===== src/rtl/snapshot_pkg.sv =====
// Shared types and constants for the snapshot sequencer: state encoding,
// CTRL/STAT bit positions and default register map.
package snapshot_pkg;

  localparam logic [1:0] ST_IDLE    = 2'd0;
  localparam logic [1:0] ST_ARMED   = 2'd1;
  localparam logic [1:0] ST_CAPTURE = 2'd2;

  typedef enum logic [1:0] {
    SNAP_IDLE    = ST_IDLE,
    SNAP_ARMED   = ST_ARMED,
    SNAP_CAPTURE = ST_CAPTURE
  } snap_state_t;

  localparam int unsigned CTRL_REQ_BIT    = 0;
  localparam int unsigned CTRL_IRQ_EN_BIT = 1;
  localparam int unsigned CTRL_ABORT_BIT  = 2;
  localparam int unsigned CTRL_BUSY_BIT   = 0;

  localparam int unsigned STAT_BUSY_BIT    = 0;
  localparam int unsigned STAT_DONE_BIT    = 1;
  localparam int unsigned STAT_TIMEOUT_BIT = 2;
  localparam int unsigned STAT_OVERRUN_BIT = 4;
  localparam int unsigned STAT_CNT_LSB     = 8;

  localparam int unsigned CNT_W = 8;
  localparam int unsigned TMO_W = 22;

  localparam logic [31:0] DEF_CTRL_ADDR      = 32'h0000_C008;
  localparam logic [31:0] DEF_STAT_ADDR      = 32'h0000_C009;
  localparam int unsigned DEF_LAST_COORD     = 223;
  localparam int unsigned DEF_TIMEOUT_CYCLES = 4_000_000;

endpackage


===== src/rtl/snapshot_ctrl_edge_det_fall.sv =====
// Falling-edge detector with a one-flop history; usable for any
// active-low, already-synchronized KEY input.
module edge_det_fall (
  input  logic clk,
  input  logic rst,
  input  logic i_sig_n,
  output logic o_fall_c
);

  logic r_prev;

  // History resets to the released (high) level so reset never fakes an edge.
  always_ff @(posedge clk or posedge rst) begin
    if (rst) r_prev <= 1'b1;
    else     r_prev <= i_sig_n;
  end

  assign o_fall_c = r_prev & ~i_sig_n;

endmodule


===== src/rtl/snapshot_ctrl.sv =====
// Snapshot sequencer: CPU/button request -> wait for scan origin -> start
// compressor -> wait for last pixel -> done. Build with SNAP_TIMEOUT_EN for the watchdog.
module snapshot_ctrl
  import snapshot_pkg::*;
#(
  parameter int unsigned LAST_COORD     = DEF_LAST_COORD,
  parameter logic [31:0] CTRL_ADDR      = DEF_CTRL_ADDR,
  parameter logic [31:0] STAT_ADDR      = DEF_STAT_ADDR,
  parameter int unsigned TIMEOUT_CYCLES = DEF_TIMEOUT_CYCLES
) (
  input  logic        clk,
  input  logic        rst,
  input  logic [31:0] addr,
  input  logic        we,
  input  logic        re,
  input  logic [31:0] wdata,
  input  logic        key_snap_n,
  input  logic [7:0]  pix_x,
  input  logic [7:0]  pix_y,
  output logic [31:0] rdata,
  output logic        sel,
  output logic        compress_start,
  output logic        busy,
  output logic        irq
);

  snap_state_t      r_state;
  logic             r_compress_start;
  logic             r_irq_en;
  logic             r_done;
  logic             r_timeout_err;
  logic             r_overrun;
  logic [CNT_W-1:0] r_snap_cnt;

  logic w_key_fall, w_ctrl_hit, w_stat_hit, w_ctrl_wr, w_stat_rd;
  logic w_abort, w_req, w_busy, w_at_origin, w_at_last, w_timeout;
  logic w_unused_wdata;

  edge_det_fall u_key_edge (
    .clk      (clk),
    .rst      (rst),
    .i_sig_n  (key_snap_n),
    .o_fall_c (w_key_fall)
  );

  assign w_ctrl_hit  = (addr == CTRL_ADDR);
  assign w_stat_hit  = (addr == STAT_ADDR);
  assign w_ctrl_wr   = we & w_ctrl_hit;
  assign w_stat_rd   = re & w_stat_hit;
  assign w_abort     = w_ctrl_wr & wdata[CTRL_ABORT_BIT];
  // Button and CPU requests merge into one; abort drops either.
  assign w_req       = ((w_ctrl_wr & wdata[CTRL_REQ_BIT]) | w_key_fall) & ~w_abort;
  assign w_busy      = (r_state != SNAP_IDLE);
  assign w_at_origin = (pix_x == 8'd0) && (pix_y == 8'd0);
  assign w_at_last   = (pix_x == 8'(LAST_COORD)) && (pix_y == 8'(LAST_COORD));
  assign w_unused_wdata = ^wdata[31:3];

`ifdef SNAP_TIMEOUT_EN
  logic [TMO_W-1:0] r_tmo_cnt;
  assign w_timeout = w_busy && (r_tmo_cnt == TMO_W'(TIMEOUT_CYCLES - 1));

  always_ff @(posedge clk or posedge rst) begin
    if (rst)                                r_tmo_cnt <= '0;
    else if (r_state == SNAP_IDLE && w_req) r_tmo_cnt <= '0;
    else if (w_busy)                        r_tmo_cnt <= r_tmo_cnt + TMO_W'(1);
  end
`else
  localparam int unsigned TIMEOUT_UNUSED = TIMEOUT_CYCLES;
  assign w_timeout = 1'b0;
`endif

  // Sequencer state, status flags and snapshot counter.
  always_ff @(posedge clk or posedge rst) begin
    if (rst) begin
      r_state          <= SNAP_IDLE;
      r_compress_start <= 1'b0;
      r_irq_en         <= 1'b0;
      r_done           <= 1'b0;
      r_timeout_err    <= 1'b0;
      r_overrun        <= 1'b0;
      r_snap_cnt       <= '0;
    end else begin
      r_compress_start <= 1'b0;
      if (w_ctrl_wr) r_irq_en <= wdata[CTRL_IRQ_EN_BIT];
      if (w_stat_rd) begin
        r_done        <= 1'b0;
        r_timeout_err <= 1'b0;
        r_overrun     <= 1'b0;
      end
      if (w_req && w_busy) r_overrun <= 1'b1;
      case (r_state)
        SNAP_IDLE: begin
          if (w_req) r_state <= SNAP_ARMED;
        end
        SNAP_ARMED: begin
          if (w_abort) begin
            r_state <= SNAP_IDLE;
          end else if (w_timeout) begin
            r_state       <= SNAP_IDLE;
            r_timeout_err <= 1'b1;
          end else if (w_at_origin) begin
            r_state          <= SNAP_CAPTURE;
            r_compress_start <= 1'b1;
          end
        end
        SNAP_CAPTURE: begin
          if (w_abort) begin
            r_state <= SNAP_IDLE;
          end else if (w_timeout) begin
            r_state       <= SNAP_IDLE;
            r_timeout_err <= 1'b1;
          end else if (w_at_last) begin
            r_state    <= SNAP_IDLE;
            r_done     <= 1'b1;
            r_snap_cnt <= r_snap_cnt + CNT_W'(1);
          end
        end
        default: r_state <= SNAP_IDLE;
      endcase
    end
  end

  // Combinational register read mux.
  always_comb begin
    rdata = '0;
    if (w_ctrl_hit) begin
      rdata[CTRL_BUSY_BIT]   = w_busy;
      rdata[CTRL_IRQ_EN_BIT] = r_irq_en;
    end else if (w_stat_hit) begin
      rdata[STAT_BUSY_BIT]             = w_busy;
      rdata[STAT_DONE_BIT]             = r_done;
      rdata[STAT_TIMEOUT_BIT]          = r_timeout_err;
      rdata[STAT_OVERRUN_BIT]          = r_overrun;
      rdata[STAT_CNT_LSB +: CNT_W]     = r_snap_cnt;
    end
  end

  assign sel            = re & (w_ctrl_hit | w_stat_hit);
  assign compress_start = r_compress_start;
  assign busy           = w_busy;
  assign irq            = r_done & r_irq_en;

endmodule


===== config.mk =====
export PLATFORM = ihp-sg13g2
export DESIGN_NAME = snapshot_ctrl
export DESIGN_NICKNAME = d
export VERILOG_FILES = /design/src/rtl/snapshot_pkg.sv /design/src/rtl/snapshot_ctrl_edge_det_fall.sv /design/src/rtl/snapshot_ctrl.sv
export SDC_FILE = /design/constraint.sdc
export NUM_CORES = 1
export LEC_CHECK = 0
export BUFFER_PORTS_ARGS = -buffer_cell sg13g2_buf_2
export CAP_MARGIN = 20
export CELL_PAD_IN_SITES_DETAIL_PLACEMENT = 1
export CELL_PAD_IN_SITES_GLOBAL_PLACEMENT = 2
export CORE_MARGIN = 25
export CORE_UTILIZATION = 19
export DETAILED_ROUTE_END_ITERATION = 12
export PLACE_DENSITY = 0.84
export SETUP_SLACK_MARGIN = 0.1
export SLEW_MARGIN = 20
export SYNTH_ARGS = -nofsm -noshare
export SYNTH_HDL_FRONTEND = slang
export SYNTH_HIERARCHICAL = 1
export SYNTH_SLANG_ARGS = --single-unit
export TNS_END_PERCENT = 100

===== constraint.sdc =====
create_clock -name clk -period 1.4 [get_ports clk]
set_input_delay 0.14 -clock clk [delete_from_list [all_inputs] [get_ports clk]]
set_output_delay 0.14 -clock clk [all_outputs]
set_load 0.005 [all_outputs]

== Word-level counts from Yosys, hierarchy flattened ==
Cells that the tools add are included.

* $add $sub $neg: 1
* Multiply operators: 0
* Div/mod/pow operators: 0
* Magnitude comparators: 0
* Equality and inequality tests: 9
* Shifts and indexed selects: 0
* Muxes and demuxes: 22
* Bitwise gates (word level): 12
* Reductions and logical operators: 10

{| class="wikitable"
|+ Operators with widths
! kind !! number
|-
| 32-bit by 16-bit equality test with 1-bit output, second input constant || 2
|-
| 8-bit equality test, second input constant || 2
|-
| 8-bit zero test || 2
|-
| 8-bit two-way mux || 2
|-
| 2-bit two-way mux || 7
|-
| 1-bit two-way mux || 12
|-
| 8-bit by 1-bit adder with 8-bit output, second input constant || 1
|-
| 1-bit bitwise AND || 8
|-
| 3-bit != test, second input constant || 2
|-
| 2-bit case mux with 3 select lines || 1
|-
| 3-bit AND reduction || 2
|-
| 2-bit nonzero test || 2
|-
| 1-bit logical AND || 3
|-
| 2-bit by 1-bit equality test with 1-bit output, second input constant || 1
|-
| 2-bit equality test, second input constant || 1
|-
| 2-bit zero test || 1
|-
| 2-bit != test, second input constant || 1
|-
| 1-bit inverter || 2
|-
| 1-bit OR || 2
|}

* Flip-flop bits (word level): 15
* Bits in latches: 0
* Memory bits (writable): 0
* ROM bits: 0
* Input bits: 85
* Output and inout port bits: 36
* Memories: 0

== Longest topological paths before layout ==
Gate-level depths: netlist of the first run.

* Word-level depth: 7
* Gate-level depth with buffers: 6

== Hierarchy ==
The synthesis of the first run kept the hierarchy.

{| class="wikitable"
|+ By module, submodules not included
! module !! times used !! cells each !! area each (µm²)
|-
| snapshot_ctrl || 1 || 135 || 1885.1
|-
| edge_det_fall || 1 || 4 || 70.8
|}

== Worst setup path before layout of the first run ==
Ideal clock, no wire load.

* Path type: input to register
* Start: input port pix_y[4]
* End: register r_snap_cnt[7]
* Setup time: 123 ps
* Data arrival time: 946 ps
* Required time: 1277 ps
* Setup slack: 331 ps
* Stages: 5
* Path buffers: 0
* Cells stage by stage: nand4_1 -> nor4_2 -> nand4_1 -> nor4_2 -> xor2_1

* Cells in the longest elaborated chain, start to end: 3

{| class="wikitable"
|+ Ends and longest elaborated chain
! item !! line !! source
|-
| from (decl) || snapshot_ctrl.sv:19 || <nowiki>input logic [7:0] pix_y,</nowiki>
|-
| 8-bit equality test || snapshot_ctrl.sv:55 || <nowiki>assign w_at_last = (pix_x == 8'(LAST_COORD)) && (pix_y == 8'(LAST_COORD));</nowiki>
|-
| 1-bit logical AND || snapshot_ctrl.sv:55 ||
|-
| 3-bit AND reduction (no source line) || - ||
|-
| to (signal assigned) || snapshot_ctrl.sv:115 || <nowiki>r_snap_cnt <= r_snap_cnt + CNT_W'(1);</nowiki>
|-
| to (decl) || snapshot_ctrl.sv:33 || <nowiki>logic [CNT_W-1:0] r_snap_cnt;</nowiki>
|}

No other way between the ends.
A chain may end at the register's enable or synchronous reset.

== Worst setup path in the final report of the first run ==
* Start: input port addr[31]
* End: output port rdata[13]

* Cells in the longest elaborated chain, start to end: 3
* Elaborated cells on any way between the ends: 4
* Classes of those cells: eq/ne (2); mux (2)

{| class="wikitable"
|+ Ends and longest elaborated chain
! item !! line !! source
|-
| from (decl) || snapshot_ctrl.sv:13 || <nowiki>input logic [31:0] addr,</nowiki>
|-
| 32-bit by 16-bit equality test with 1-bit output || snapshot_ctrl.sv:47 || <nowiki>assign w_stat_hit = (addr == STAT_ADDR);</nowiki>
|-
| 8-bit two-way mux || snapshot_ctrl.sv:129 || <nowiki>end else if (w_stat_hit) begin</nowiki>
|-
| 8-bit two-way mux (*) || snapshot_ctrl.sv:126 || <nowiki>if (w_ctrl_hit) begin</nowiki>
|-
| to (decl) || snapshot_ctrl.sv:20 || <nowiki>output logic [31:0] rdata,</nowiki>
|}

Mark *: on every way between the ends. The rest lies on a longest branch, timed or not.

==> results of run 1 <==
## sequential cells by signal, indices dropped and copies added, names as in the netlist
signal,flops
r_irq_en,1
compress_start,1
r_overrun,1
r_done,1
r_snap_cnt,8
r_state,2
u_key_edge/r_prev,1
## per-layer routing
metal | GRT usage | share of wire | vias up
Metal1 | - | - | 613
Metal2 | 0.08253 | 0.50 | 464
Metal5 | 0 | 0 | -
Metal3 | 0.06791 | 0.50 | 2
Metal4 | 0 | 0.00078 | 0
## Yosys cell counts, types with 3 or more instances
master	number
buf_1	21
dfrbpq_1	15
and2_1	14
nand2_1	10
nor4_1	10
nor3_1	9
xor2_1	8
inv_1	7
nand4_1	7
nor2_1	6
or2_1	4
a21o_1	3
and4_1	3
nand2b_1	3
nand3_1	3
nor4_2	3
## worst reg2reg max path: stages (launching register included)
cell	delay (ps)
dfrbpq_1	210
inv_1	70
nor2_1	210
nand3_1	180
nor3_1	150
xor2_1	140
## power by group through the flow
stage	clock, mW	sequential (mW)	combinational [mW]
2_1_floorplan	0	0.625	0.102
3_3_place_gp	0	0.627	0.178
3_5_place_dp	0	0.629	0.188
4_1_cts	0.241	0.623	0.188
5_1_grt	0.261	0.624	0.213
6_report	0.232	0.623	0.187
## cell type report
| class | count | area share |
|---|---|---|
| Clock buffer | 5 | 0.02695 |
| Clock inverter | 1 | 0.002022 |
| Timing Repair Buffer | 76 | 0.2534 |
| Tie cell | 21 | 0.05660 |
| Sequential cell | 15 | 0.2729 |
| Inverter | 7 | 0.01415 |
| Multi-Input combinational cell | 93 | 0.3740 |
## path summary, 6_finish.rpt
path                                     from                 to  slack, ps  cells past startpoint
worst max-delay path                 addr[31]          rdata[13]        190                      7
worst max register to register     r_state[1]      r_snap_cnt[5]        320                      5
worst min-delay path               key_snap_n  u_key_edge/r_prev         80                      2
worst min register to register  r_snap_cnt[7]      r_snap_cnt[7]        280                      1
max in group asynchronous                 rst      r_snap_cnt[2]        800                      3
min in group asynchronous                 rst  u_key_edge/r_prev        160                      2
## stage by stage
stage               power (mW)    util  instances  hold WS, ps
finish                   1.042  0.2718        218        77.94
global placement        0.8058  0.2628        211        264.4
floorplan               0.7274       -        159        190.8
CTS                      1.052  0.2709        217        69.90
global route             1.098  0.2718        218        65.55
detailed placement      0.8164  0.2628        211        268.2
## cell families after synthesis
| logic type | Yosys count | share of synthesized area |
|---|---|---|
| flip-flops | 15 | 0.3757 |
| buffers and inverters | 30 | 0.1067 |
| multiplexers | 2 | 0.01855 |
| AO/OA/AOI/OAI | 5 | 0.03245 |
| other | 1 | 0.003711 |
| XOR/XNOR | 8 | 0.05937 |
| AND/OR/NAND/NOR | 78 | 0.4035 |
## timing repair
action,4_1_cts,5_1_grt
endpoints found under the setup margin,8,8
setup buffers,0,1
resized for setup,1,1
hold endpoints to repair,0,0
pin swaps,0,1
==> qor.yml, run 1 <==
p_clk_frac: 0.223
cts_hold_buf: 0
cp_cell_sequence: "buf_2 > nor4_1 > and3_1 > and4_2 > buf_2 > and2_1 > buf_2"
power.density_mw_per_mm2: 386.9
grt_pass1_wl_um: 9136
dr.first_iter.drc_count: 41
hold_viol: 0
cts_tree: "done"
die_h_um: 151.5
synth_top_area_cell: "dfrbpq_1"
required_ps: 1260
start_util: 0.1974
vias: 1079
core_area_mm2: 0.009907
drv_fanout: 0
path_delay_family: "simple AND/OR/NAND/NOR gates"
fp-row-count: 26
cts_buffer_depth: 2
yosys_most_used_dff: "dfrbpq_1"
rsz0062_at_grt: "false"
critical_path_class: "in -> out"
nets: 304
dp_hpwl_um: 5738
p_switching_mw: 0.2158
relSlewSlack: 0.9055
setup_viol: 0
peakVddDrop_uv: 2499
synthTopCellsByArea: "dfrbpq_1 (38%), buf_1 (7.8%), and2_1 (6.5%)"
worst_pin_slew_ps: 237.0
cpMaxStageDelayCell: "and4_2"
gp_congestion: 0.5875
route.metal4.wl_um: 5
h-tree-depth: 2
skew_ps: 1.934
synth_top_area_share: 0.3757
fin_setup_tns_ps: 0
ys_ff_latch: 15
grt_max_degree: 9
seq_area_um2: 734.8
fin_crit_ps: 1206
grt_pass1_vias: 1269
taps: 0
fillers: 767
routedWlPerCell_um: 29.52
route.detailed.drc: 0
synth_cell_types: 26
hold_path_class: "in -> reg"
antenna_found_initial: 0
final_cell_mix: "buf_2 (72), tielo (21), dfrbpq_1 (15)"
pwr-share-comb: 0.179
crit_buf_inv: 3
die_w_um: 151.5
drv_cap: 0
crit_top_cell: "buf_2"
p_sw_frac: 0.2071
n_antenna_cell: 0
ios: 121
wl_metal3_um: 3232
intPower_mw: 0.8255
placed_area_mm2: 0.002604
netlist_area_mm2: 0.001956
grt-ovfl-total: 0
design_area_mm2: 0.002693
cp_data_arrival_time_ps: 1070
cts_made_buffers: 5
critPathLaunchType: "primary input"
gr-usage-all-layers: 0.03730
final_common_cell: "buf_2"
syn_area_per_cell_um2: 14.07
clk_pin_slew_ps: 40
via_per_inst: 4.950
drt_pass1_iterations: 4
wl_metal2_um: 3198
slowest_delay_ps: 220
finalCritPeriodShare: 0.8612
clock-sinks: 15
cp_max_fo: 8
area_delta_synth_final_pct: 37.66
ant_nets: 0
slew_violations: 0
synth_warnings: 4
netlist_instances: 139
p_seq_frac: 0.598
die-area_mm2: 0.02294
seq_area_frac_synth: 0.3757
clk_root_buffer_cell: "buf_4"
cellLeakagePower_nw: 440.9
insertion_delay_ps: 180
drt-total-wl_um: 6436
crit_path_end_kind: "output port"
outcome: "complete, no violations"
max_freq_mhz: 829.4
multiInputGateArea_mm2: 0.001007
dpl_worst_slack_ps: 90.03
drive_above_1_share: 0.3807
setup_ws_ps: 194.3
portBuffers: 70
Note: power is estimated with default switching activity, not from simulation.
==> run 2, diff against run 1 <==
--- a/config.mk
+++ b/config.mk
@@ -5,14 +5,15 @@
 export SDC_FILE = /design/constraint.sdc
 export NUM_CORES = 1
 export LEC_CHECK = 0
+export ABC_AREA = 1
 export BUFFER_PORTS_ARGS = -buffer_cell sg13g2_buf_2
 export CAP_MARGIN = 20
 export CELL_PAD_IN_SITES_DETAIL_PLACEMENT = 1
 export CELL_PAD_IN_SITES_GLOBAL_PLACEMENT = 2
 export CORE_MARGIN = 25
-export CORE_UTILIZATION = 19
+export CORE_UTILIZATION = 20
 export DETAILED_ROUTE_END_ITERATION = 12
-export PLACE_DENSITY = 0.84
+export PLACE_DENSITY = 0.87
 export SETUP_SLACK_MARGIN = 0.1
 export SLEW_MARGIN = 20
 export SYNTH_ARGS = -nofsm -noshare
==> run 2 against run 1 <==
  * Cell count grew 15%
  * Critical path depth rose by 2
  * Design area increased by 15%
  * First-iteration DRC count decreased by 2.4%
  * Fmax fell by 8.7%
  * Sequential power shrank 7.9%
  * Sequential share of layout area shrank 3.6 points
  * Register-to-register slack worse by 60 ps
  * Count of clock-buffer cells in the layout unchanged
  * Global-route usage up 0.072 points
  * Critical path type unchanged
==> qor.yml, run 2 <==
r2r-start: "r_snap_cnt[0]"
die_w_um: 152.5
clk_pin_slew_ps: 30
largest_reg_flops: 8
setup_viol: 0
power.density_mw_per_mm2: 308.7
fp-row-count: 26
syn_area_per_cell_um2: 12.52
fin_crit_ps: 1320
h-tree-depth: 2
drt-total-wl_um: 6737
drt_pass1_iterations: 4
synthTopCellsByArea: "dfrbpq_1 (35%), buf_1 (7.2%), nor2_2 (7.2%)"
vias: 1219
hold_viol: 0
netlist_area_mm2: 0.002103
finalCritPeriodShare: 0.9428
holdCritStartpoint: "key_snap_n"
clk_root_buffer_cell: "buf_4"
yosys_most_used_dff: "dfrbpq_1"
ant_nets: 0
hold_path_depth: 2
synth_top_area_share: 0.3494
final_common_cell: "buf_2"
r2r.worst_path.cells: 9
clock-sinks: 15
design_area_mm2: 0.003101
synth_top_area_cell: "dfrbpq_1"
antenna_found_initial: 0
die_h_um: 152.5
largestRegisters: "r_snap_cnt x8, r_state x2"
wl_metal2_um: 3762
multiInputGateArea_mm2: 0.001147
cp_data_arrival_time_ps: 1180
cts_buffer_depth: 2
netlist_instances: 168
dp_hpwl_um: 5959
seq_area_um2: 734.8
area_delta_synth_final_pct: 47.45
cp_max_fo: 3
worst_pin_slew_ps: 228.4
drive_above_1_share: 0.4720
cts_made_buffers: 5
insertion_delay_ps: 180
cellLeakagePower_nw: 425.9
n_antenna_cell: 0
synth_cell_types: 27
critPathLaunchType: "primary input"
peakVddDrop_uv: 2421
rsz0062_at_grt: "true"
whs_endpoint: "u_key_edge/r_prev"
relSlewSlack: 0.9089
outcome: "complete, no violations"
drv_cap: 0
die-area_mm2: 0.02327
synth_common_cells: "buf_1 (21), inv_1 (19), nor2_1 (19), dfrbpq_1 (15)"
portBuffers: 70
route.detailed.drc: 0
setup.worst_path.start: "addr[10]"
r2r_setup_slack_ps: 260
core_area_mm2: 0.01000
final_cell_mix: "buf_2 (64), nor2_2 (21), tielo (21)"
fin_hold_ws_ps: 80.76
yosys.cell_count.top_type: "buf_1"
grt_pass1_wl_um: 9604
cts_tree: "done"
worstReg2RegEnd: "r_snap_cnt[7]"
ys_ff_latch: 15
start_util: 0.2103
grt-ovfl-total: 0
wl_metal3_um: 2917
crit_path_end_kind: "output port"
drv_fanout: 0
skew_ps: 2.212
route.metal4.wl_um: 56
gp_congestion: 0.5417
via_per_inst: 4.876
ios: 121
taps: 0
dr.first_iter.drc_count: 40
slew_violations: 0
highest_layer: "Metal4"
grt_max_degree: 9
synth_warnings: 4
gr-usage-all-layers: 0.03801
hold_path_class: "in -> reg"
nets: 336
seq_area_frac_synth: 0.3494
largest_register: "r_snap_cnt"
required_ps: 1260
max_freq_mhz: 757.6
placed_area_mm2: 0.002774
fin_setup_tns_ps: 0
fillers: 757
grt_pass1_vias: 1336
critical_path_class: "in -> out"
routedWlPerCell_um: 26.95
-- run 2: area by class of cell --
type | instances | share of cell area
Clock inverter | 1 | 0.001755
Tie cell | 21 | 0.04915
Inverter | 21 | 0.03803
Timing Repair Buffer | 79 | 0.2809
Multi-Input combinational cell | 108 | 0.3698
Sequential cell | 15 | 0.2370
Clock buffer | 5 | 0.02341
-- run 2: how the worst max path moves through the flow --
stage / to / slack [ps] / depth (start not counted)
5_1_grt: rdata[1] / -40 / 9
3_3_place_gp: rdata[9] / -30 / 8
3_5_place_dp: rdata[9] / -20 / 8
6_report: rdata[1] / 80 / 9
2_1_floorplan: r_snap_cnt[7] / 330 / 13
4_1_cts: rdata[9] / 100 / 8
-- run 2: stage by stage --
step             util  power [mW]  setup WS (ps)  cells
6_report       0.3101      0.9571          80.01    250
5_1_grt        0.3101       1.005         -37.23    250
4_1_cts        0.2899      0.9479          100.4    249
3_5_place_dp   0.2774      0.7105         -19.11    241
3_3_place_gp   0.2774      0.7068         -32.02    241
2_1_floorplan       -      0.6410          330.7    188
-- run 2: critical path, cell delays in order --
cell	delay, ps
buf_8	60
nor4_2	150
nand4_1	170
nor4_2	200
nand3_1	110
buf_4	110
buf_1	70
o21ai_1	80
buf_2	90
-- run 2: power breakdown --
part,internal [mW],switching [mW]
logic,0.0802,0.0709
registers,0.569,0.00439
clock network,0.133,0.0991
total,0.782,0.174
-- run 2: cells by family after synthesis --
kind of cell / after synthesis / synth area share
and+or+nand+nor: 94 / 0.4254
other: 1 / 0.003451
DFF: 15 / 0.3494
AOI/OAI and AO/OA: 7 / 0.03192
buffers and inverters: 44 / 0.1398
muxes: 1 / 0.008628
xor gates and xnor gates: 6 / 0.04142
-- run 2: per-layer routing --
layer,GRT usage,vias to the layer above
Metal3,0.06007,4
Metal1,-,681
Metal4,0,0
Metal2,0.09592,534
Metal5,0,-
-- run 2: timing repair --
item | CTS | global route
setup endpoints to repair | 10 | 12
gates resized for setup | 3 | 20
pin swaps | 1 | 5
setup buffers | 2 | 1
hold buffers | 0 | 0
==> run 3, diff against run 2 <==
--- a/config.mk
+++ b/config.mk
@@ -10,10 +10,13 @@
 export CAP_MARGIN = 20
 export CELL_PAD_IN_SITES_DETAIL_PLACEMENT = 1
 export CELL_PAD_IN_SITES_GLOBAL_PLACEMENT = 2
+export CORE_ASPECT_RATIO = 0.75
 export CORE_MARGIN = 25
 export CORE_UTILIZATION = 20
 export DETAILED_ROUTE_END_ITERATION = 12
+export MAX_ROUTING_LAYER = Metal4
 export PLACE_DENSITY = 0.87
+export REMOVE_ABC_BUFFERS = 1
 export SETUP_SLACK_MARGIN = 0.1
 export SLEW_MARGIN = 20
 export SYNTH_ARGS = -nofsm -noshare
==> run 3 against run 2 <==
  * Routed wire length rose by 3.8%
  * Setup slack improved by 17 ps
  * Count of clock-buffer cells in the layout unchanged
  * First-iteration DRC count is 65% higher
  * Global-route usage increased by 1.7 points
  * Register-to-register slack barely moved
  * Design area down 0.99%
==> qor.yml, run 3 (synthesized netlist as in run 2, its figures left out) <==
peakVddDrop_uv: 2454
antenna_found_initial: 0
nets: 337
dpl_worst_slack_ps: -8.735
drv_cap: 0
die-area_mm2: 0.02337
die_h_um: 138.8
clock-sinks: 15
p_seq_frac: 0.597
gp_congestion: 0.7078
ios: 121
core_area_mm2: 0.01022
relSlewSlack: 0.9057
cellLeakagePower_nw: 439.5
slowest_delay_ps: 200
insertion_delay_ps: 180
worst_pin_slew_ps: 236.4
grt_pass1_vias: 1419
cts_made_buffers: 5
cts_buffer_depth: 2
area_delta_synth_final_pct: 45.99
drv_fanout: 0
grt-ovfl-total: 0
max_freq_mhz: 767.4
gr-usage-all-layers: 0.05525
intPower_mw: 0.7801
route.detailed.drc: 0
routedWlPerCell_um: 27.85
path_delay_family: "simple AND/OR/NAND/NOR gates"
largest_reg_flops: 8
cp_max_fo: 3
p_sw_frac: 0.1874
dp_hpwl_um: 6199
dr.first_iter.drc_count: 66
p_clk_frac: 0.244
largestRegisters: "r_snap_cnt x8, r_state x2"
taps: 0
grt_pass1_wl_um: 10280
start_util: 0.2057
pwr-share-comb: 0.158
h-tree-depth: 2
clk_root_buffer_cell: "buf_4"
outcome: "complete, no violations"
portBuffers: 70
cpMaxStageDelayCell: "nor4_2"
drt-total-wl_um: 6991
fin_crit_ps: 1303
final_cell_mix: "buf_2 (69), nor2_2 (23), tielo (21)"
setup.worst_path.start: "addr[14]"
hold_viol: 0
placed_area_mm2: 0.002767
p_switching_mw: 0.1800
vias: 1233
fp-row-count: 23
hold_path_class: "in -> reg"
critical_path_class: "in -> out"
cp_data_arrival_time_ps: 1160
crit_path_end_kind: "output port"
finalCritPeriodShare: 0.9307
setup_ws_ps: 96.97
largest_register: "r_snap_cnt"
crit_top_cell: "nor4_2"
ant_nets: 0
required_ps: 1260
n_antenna_cell: 0
cp_cell_sequence: "buf_16 > inv_8 > nor4_2 > nand4_1 > nor4_2 > nand3_1 > buf_4 > o21ai_1 > buf_2"
skew_ps: 2.327
holdCritStartpoint: "key_snap_n"
setup_viol: 0
drt_pass1_iterations: 4
r2r-start: "r_snap_cnt[0]"
cts_tree: "done"
drive_above_1_share: 0.4821
power.density_mw_per_mm2: 312.9
clk_pin_slew_ps: 30
grt_max_degree: 9
critPathLaunchType: "primary input"
design_area_mm2: 0.003070
rsz0062_at_grt: "true"
die_w_um: 168.4
final_common_cell: "buf_2"
crit_buf_inv: 4
final_util: 0.3003
slew_violations: 0
via_per_inst: 4.912
## run 3: final timing paths
kind	slack [ps]	cells after the start	end
worst max-delay path	100	9	rdata[1]
worst min-delay path	90	2	u_key_edge/r_prev
worst max register to register	260	9	r_snap_cnt[7]
worst min register to register	280	1	r_snap_cnt[0]
max in group asynchronous	770	3	r_snap_cnt[1]
min in group asynchronous	160	2	u_key_edge/r_prev
## run 3: stage by stage
| step | std cells | setup TNS (ps) | hold WS [ps] | total power, mW |
|---|---|---|---|---|
| after floorplan | 165 | 0 | 190.8 | 0.6298 |
| after global placement | 242 | -137.1 | 268.5 | 0.7094 |
| after detailed placement | 242 | -49.44 | 273.9 | 0.7127 |
| after CTS | 249 | 0 | 87.79 | 0.9512 |
| after global routing | 251 | -148.1 | 91.88 | 1.010 |
| final | 251 | 0 | 87.21 | 0.9606 |
## run 3: power by group through the flow
stage	Combinational (mW)	Clock (mW)	Sequential, mW
6_report	0.152	0.235	0.574
5_1_grt	0.171	0.265	0.575
3_5_place_dp	0.134	0	0.579
2_1_floorplan	0.0518	0	0.578
3_3_place_gp	0.130	0	0.580
4_1_cts	0.135	0.242	0.574
## run 3: metal layers
layer / GRT usage / vias to the layer above / wire length, um
Metal1: - / 680 / -
Metal4: 0 / 0 / 0
Metal2: 0.1056 / 553 / 4119
Metal3: 0.05909 / 0 / 2871
Metal5: - / - / 0
## run 3: timing repair
action,in CTS,in global routing
hold buffers,0,0
gates resized for setup,3,22
hold endpoints to repair,0,0
gates cloned,0,0
setup buffers,1,2
endpoints found under the setup margin,10,13
pin swaps,1,6
## run 3: area by class of cell
class | instances | area (um^2)
Inverter | 21 | 128.8
Clock buffer | 5 | 72.58
Clock inverter | 1 | 5.443
Sequential cell | 15 | 734.8
Timing Repair Buffer | 80 | 821.9
Tie cell | 21 | 152.4
Fill cell | 784 | 7154
Multi-Input combinational cell | 108 | 1154
## run 3: worst reg2reg max path, stage delays in order, from the launching register on
cell and delay [ps]:
dfrbpq_1 190, inv_1 80, nor3_1 120, inv_1 80, nor2_2 80, nand2_2 60
nor2_1 80, nor2b_2 160, nand3_1 110, nand2_2 50
